**src/rtl/regfile_sb_if.sv**
```systemverilog
// regfile_sb_if: bundles the register file's read, writeback, issue and debug
// signals so the register file and its users connect through one port.
//   slave  : register file side (drives ready, rd_data, rd_busy, dbg_data)
//   master : datapath side (drives addresses, writeback and issue strobes)
interface regfile_sb_if #(
    parameter int XLEN  = 32,
    parameter int NREGS = 32,
    parameter int NRD   = 2
);
    localparam int AW = $clog2(NREGS);

    logic                ready;
    logic [NRD*AW-1:0]   rd_addr;
    logic [NRD*XLEN-1:0] rd_data;
    logic [NRD-1:0]      rd_busy;
    logic                wr_en;
    logic [AW-1:0]       wr_addr;
    logic [XLEN-1:0]     wr_data;
    logic                iss_en;
    logic [AW-1:0]       iss_addr;
    logic [AW-1:0]       dbg_addr;
    logic [XLEN-1:0]     dbg_data;

    modport slave (
        output ready, rd_data, rd_busy, dbg_data,
        input  rd_addr, wr_en, wr_addr, wr_data, iss_en, iss_addr, dbg_addr
    );

    modport master (
        input  ready, rd_data, rd_busy, dbg_data,
        output rd_addr, wr_en, wr_addr, wr_data, iss_en, iss_addr, dbg_addr
    );
endinterface

```
**src/rtl/regfile_sb.sv**
```systemverilog
// regfile_sb: parametrised integer register file with optional write-to-read
// bypass, busy-bit scoreboard for multi-cycle producers and a clear sequencer
// that zeroes the array after reset.
// Ports:
//   clk  : rising-edge clock
//   rst  : synchronous active-high reset
//   bus  : regfile_sb_if.slave (ready, NRD read ports with busy flags,
//          writeback, issue, raw debug read)
//
// state | meaning
// ------+---------------------------------------------------------------
// CLEAR | zeroing reg[cnt], cnt = 1..NREGS-1; outputs forced to 0
// RUN   | ready; writes, issues and reads active
module regfile_sb #(
    parameter int XLEN   = 32,
    parameter int NREGS  = 32,
    parameter int NRD    = 2,
    parameter int BYPASS = 1
) (
    input  logic        clk,
    input  logic        rst,
    regfile_sb_if.slave bus
);
    localparam int AW = $clog2(NREGS);

    typedef enum logic {CLEAR, RUN} state_t;

    state_t           state_q, state_d;
    logic [AW-1:0]    cnt_q, cnt_d;
    logic             clr_we;
    logic             run;
    logic             wr_fire;
    logic [XLEN-1:0]  regs [NREGS];
    logic [NREGS-1:0] busy_q;

    logic [NRD*XLEN-1:0] rd_data_c;
    logic [NRD-1:0]      rd_busy_c;
    logic [AW-1:0]       ra;

    assign run     = (state_q == RUN);
    assign wr_fire = run && bus.wr_en && (bus.wr_addr != '0);

    always_ff @(posedge clk) begin
        if (rst) begin
            state_q <= CLEAR;
            cnt_q   <= AW'(1);
        end else begin
            state_q <= state_d;
            cnt_q   <= cnt_d;
        end
    end

    always_comb begin
        state_d = state_q;
        cnt_d   = cnt_q;
        clr_we  = 1'b0;
        case (state_q)
            CLEAR: begin
                clr_we = 1'b1;
                cnt_d  = cnt_q + AW'(1);
                if (cnt_q == AW'(NREGS - 1)) begin
                    state_d = RUN;
                end
            end
            default: begin
                state_d = RUN;
            end
        endcase
    end

    // Array has no reset: contents are defined by the clear sweep. Entry 0 is
    // never written; reads of address 0 are masked instead.
    always_ff @(posedge clk) begin
        if (!rst) begin
            if (clr_we) begin
                regs[cnt_q] <= '0;
            end else if (wr_fire) begin
                regs[bus.wr_addr] <= bus.wr_data;
            end
        end
    end

    // Issue takes priority over writeback so a same-cycle issue/write leaves
    // the register busy for the newer producer.
    always_ff @(posedge clk) begin
        if (rst) begin
            busy_q <= '0;
        end else if (run) begin
            for (int r = 1; r < NREGS; r++) begin
                if (bus.iss_en && (bus.iss_addr == AW'(r))) begin
                    busy_q[r] <= 1'b1;
                end else if (bus.wr_en && (bus.wr_addr == AW'(r))) begin
                    busy_q[r] <= 1'b0;
                end
            end
        end
    end

    always_comb begin
        rd_data_c = '0;
        rd_busy_c = '0;
        ra        = '0;
        for (int i = 0; i < NRD; i++) begin
            ra = bus.rd_addr[i*AW +: AW];
            if (run && (ra != '0)) begin
                if ((BYPASS != 0) && wr_fire && (bus.wr_addr == ra)) begin
                    rd_data_c[i*XLEN +: XLEN] = bus.wr_data;
                    rd_busy_c[i]              = 1'b0;
                end else begin
                    rd_data_c[i*XLEN +: XLEN] = regs[ra];
                    rd_busy_c[i]              = busy_q[ra];
                end
            end
        end
    end

    assign bus.ready    = run;
    assign bus.rd_data  = rd_data_c;
    assign bus.rd_busy  = rd_busy_c;
    assign bus.dbg_data = (run && (bus.dbg_addr != '0)) ? regs[bus.dbg_addr] : '0;

endmodule

```
**src/flat_wrapper.sv**
```systemverilog
// flat-port wrapper written by rule: the top's interface ports become plain ports
module regfile_sb_flat 
#(
    parameter int XLEN   = 32,
    parameter int NREGS  = 32,
    parameter int NRD    = 2,
    parameter int BYPASS = 1
)
  (clk, rst, bus_ready, bus_rd_data, bus_rd_busy, bus_dbg_data, bus_rd_addr, bus_wr_en, bus_wr_addr, bus_wr_data, bus_iss_en, bus_iss_addr, bus_dbg_addr);
  regfile_sb_if #(.XLEN(XLEN), .NREGS(NREGS), .NRD(NRD)) bus_i ();
  input  logic clk;
  input  logic rst;
  output wire logic [$bits(bus_i.ready)-1:0] bus_ready;
  output wire logic [$bits(bus_i.rd_data)-1:0] bus_rd_data;
  output wire logic [$bits(bus_i.rd_busy)-1:0] bus_rd_busy;
  output wire logic [$bits(bus_i.dbg_data)-1:0] bus_dbg_data;
  input wire logic [$bits(bus_i.rd_addr)-1:0] bus_rd_addr;
  input wire logic [$bits(bus_i.wr_en)-1:0] bus_wr_en;
  input wire logic [$bits(bus_i.wr_addr)-1:0] bus_wr_addr;
  input wire logic [$bits(bus_i.wr_data)-1:0] bus_wr_data;
  input wire logic [$bits(bus_i.iss_en)-1:0] bus_iss_en;
  input wire logic [$bits(bus_i.iss_addr)-1:0] bus_iss_addr;
  input wire logic [$bits(bus_i.dbg_addr)-1:0] bus_dbg_addr;
  assign bus_ready = bus_i.ready;
  assign bus_rd_data = bus_i.rd_data;
  assign bus_rd_busy = bus_i.rd_busy;
  assign bus_dbg_data = bus_i.dbg_data;
  assign bus_i.rd_addr = bus_rd_addr;
  assign bus_i.wr_en = bus_wr_en;
  assign bus_i.wr_addr = bus_wr_addr;
  assign bus_i.wr_data = bus_wr_data;
  assign bus_i.iss_en = bus_iss_en;
  assign bus_i.iss_addr = bus_iss_addr;
  assign bus_i.dbg_addr = bus_dbg_addr;
  regfile_sb #(.XLEN(XLEN), .NREGS(NREGS), .NRD(NRD), .BYPASS(BYPASS)) u_core (.clk(clk), .rst(rst), .bus(bus_i));
endmodule
```
**config.mk**
```make
export PLATFORM = asap7
export DESIGN_NAME = regfile_sb_flat
export DESIGN_NICKNAME = d
export VERILOG_FILES = /design/src/rtl/regfile_sb_if.sv /design/src/rtl/regfile_sb.sv /design/src/flat_wrapper.sv
export SDC_FILE = /design/constraint.sdc
export NUM_CORES = 2
export LEC_CHECK = 0
export BUFFER_PORTS_ARGS = -buffer_cell BUFx4_ASAP7_75t_R
export CORE_UTILIZATION = 40
export CORNER = TC
export DETAILED_ROUTE_END_ITERATION = 6
export GPL_TIMING_DRIVEN = 0
export PLACE_DENSITY = 0.55
export SETUP_SLACK_MARGIN = 5.0
export SYNTH_ARGS = -nofsm -noshare
export SYNTH_HDL_FRONTEND = slang
export SYNTH_SLANG_ARGS = --single-unit
```
**constraint.sdc**
```tcl
# times in ps, capacitances in fF
create_clock -name clk -period 790 [get_ports clk]
set_input_delay 79 -clock clk [delete_from_list [all_inputs] [get_ports clk]]
set_output_delay 79 -clock clk [all_outputs]
set_load 10 [all_outputs]
```
==> results.cfg <==
[floorplanning]
die_w_um = 53.8
ios = 160
dieHeight_um = 53.8
initial_core_util = 0.402
coreArea_um2 = 2670
die-area_um2 = 2900
std_cell_rows = 191

[cells_and_area]
final_common_cell = NAND2x1
fillers = 14000
fin_area_um2 = 1150
layout_common_cells = NAND2x1 (1779), OA21x2 (1165), DFFHQNx1 (1061), AO21x1 (1031), OA211x2 (781)
register_area_um2 = 309
area_growth_pct = 6.69
n_antenna_cell = 0
multiInputGateArea_um2 = 658
nets = 9498
fin_cells = 10100
drive_above_1_share = 0.432

[timing]
slew_viol_final = 0
worst_pin_slew_ps = 130
fmax_mhz = 1520
skew_ps = 10.1
layout_min_cycle_time_ps = 656
period_share = 0.830
max_slew_margin = 0.593
setup_viol = 0
fin_tns_setup_ps = 0
finalHoldViolCount = 0
rsz0062_at_grt = false

[synth]
ys.flop_type = DFFHQNx1
ys_warn_count = 1
async_reset_ff_frac = 0
yosysUniqueCellTypes = 38
ys_ff_latch = 1061
synthesis.nets = 9280
netlist_instances = 9219
yosysSeqAreaShare = 0.288
avgSynthCellArea_um2 = 0.117
synth_area_um2 = 1070

[clock_network]
cts.clk_slew.worst_paths_ps = 15
cts_root_buf = BUFx16f
cts_setup_buffers = 0
cts_buffer_depth = 3
cts_tree = done
cts.sinks = 1061
numCtsBuffers = 68
ctsResizeCount = 0
htree_levels = 3
ctsHoldBuffers = 1
clkLatencyLatePin_ps = 104

[pwr]
leakage_nw = 1150
ir_worst_vdd_mv = 2.31
p_per_area_nw_per_um2 = 4740

[worst_setup_path]
endpoint_kind = primary output
crit_path_cell_trace = BUFx2, INVx1, BUFx2, BUFx2, AO21x1, AO22x1, OR3x1, OAI21x1, AO221x1, BUFx4
crit_slowest_cell = INVx1
cp.arrival_ps = 577
cp_top_family = buffers and inverters
crit_path_max_fanout = 10
cpPeakStageDelay_ps = 67
required_ps = 711
cpMostUsedCell = BUFx2
worstSetupStartpointType = input port
crit_type = input port to primary output
cp_num_buf_inv = 5

[global_route]
grt_max_degree = 25
grt.total_usage = 0.200
grt_pass1_wl_um = 64900
grt_pass1_vias = 79100
grt_remaining_overflow = 0

[job]
cap_violations = 0

[placed_design]
place.gp.congestion = 0.726
placed_area_um2 = 1110
port_buffers = 147
dp_hpwl_um = 40800
placed_cells = 9941

[drt]
finalWirelength_um = 50900
drcViolationCount = 0
antenna_left = 0
viasPerCell = 9.87
detail_route.first_pass.iterations = 5
via_count = 99300
drt_iter0_drc = 2654
avgRoutedWirePerCell_um = 5.06

[worst_hold_path]
min_path_type = input port to register

[run_status]
outcome = finished clean
per-stage QoR:
| step | hold WS [ps] | power, mW | setup WS [ps] | utilization |
|---|---|---|---|---|
| 3_3_place_gp | 55.0 | 3.68 | 155 | 0.414 |
| 3_5_place_dp | 54.9 | 3.69 | 154 | 0.414 |
| 6_report | 34.4 | 5.44 | 134 | 0.429 |
| 5_1_grt | 27.6 | 5.51 | 144 | 0.429 |
| 2_1_floorplan | 52.8 | 3.39 | 336 | - |
| 4_1_cts | 13.8 | 5.38 | 153 | 0.429 |
registers in the layout, summed over array words and instances, names as in the netlist:
signal            cells
u_core.busy_q        31
u_core.regs        1024
u_core.cnt_q          5
u_core.bus.ready      1
worst min-delay path: stages:
cell and delay, ps:
BUFx2 14, BUFx4 24, INVx1 16, AND3x1 19
area by class of cell:
type	instances	share of cell area
clock inverter	22	0.00268
sequential	1061	0.270
clock buffer	99	0.0323
tap	575	0.0146
timing repair buffer	148	0.0131
multi-input combinational	6747	0.574
buffer	952	0.0757
inverter	459	0.0175
metal layers:
metal / part of all wire / wire [um] / vias up / track usage
M5: 0.060 / 3060 / 86 / 0.0722
M6: 0.0026 / 132 / 25 / 0.00254
M4: 0.14 / 7310 / 1776 / 0.0919
M2: 0.31 / 16000 / 55500 / 0.397
M7: 0.0021 / 106 / - / 0.00320
M3: 0.48 / 24300 / 9704 / 0.413
M1: - / - / 32300 / -
Yosys cell counts (all sizes together) (29+ instances only):
cell    instances  area, um2
AO22          158       20.7
AND3           82       7.17
DFFHQN       1061        309
OR2           107       9.36
OA211         781       91.1
AOI22          63       9.19
OA22           29       4.23
BUF           952       86.8
AO221          84       12.2
NAND2        1779        156
OR3           301       26.3
OR4            86       8.78
AND2          761       66.6
AOI21          40       4.67
AO21         1031       90.2
AO32           68       7.93
INV           459       20.1
NOR2           85       7.44
OA21         1165        119
path summary, 6_finish.rpt:
check,depth (start not counted),end,from,slack (ps)
setup / recovery,10,bus_rd_data[61],bus_rd_addr[5],134
hold / removal,4,u_core.cnt_q[1],rst,34
hold reg to reg,1,u_core.regs[0][31],u_core.regs[0][31],56
setup reg to reg,9,u_core.regs[16][4],u_core.bus.ready,372
power breakdown:
| group | leakage [nW] | internal (mW) | switching (mW) |
|---|---|---|---|
| Clock | 62.7 | 1.07 | 0.670 |
| Combinational | 854 | 0.782 | 0.672 |
| Sequential | 235 | 1.94 | 0.304 |
| Total | 1150 | 3.79 | 1.65 |
kinds of logic (layout without fill, tap and decap cells):
kind of cell    Yosys count  in the layout  synth area share
compound gates         3487           3487             0.343
simple gates           3248           3248             0.268
buf+inv                1411           1680            0.0995
flops                  1061           1061             0.288
xor+xnor                 12             12           0.00179
Power figures use the tool's default switching activity.
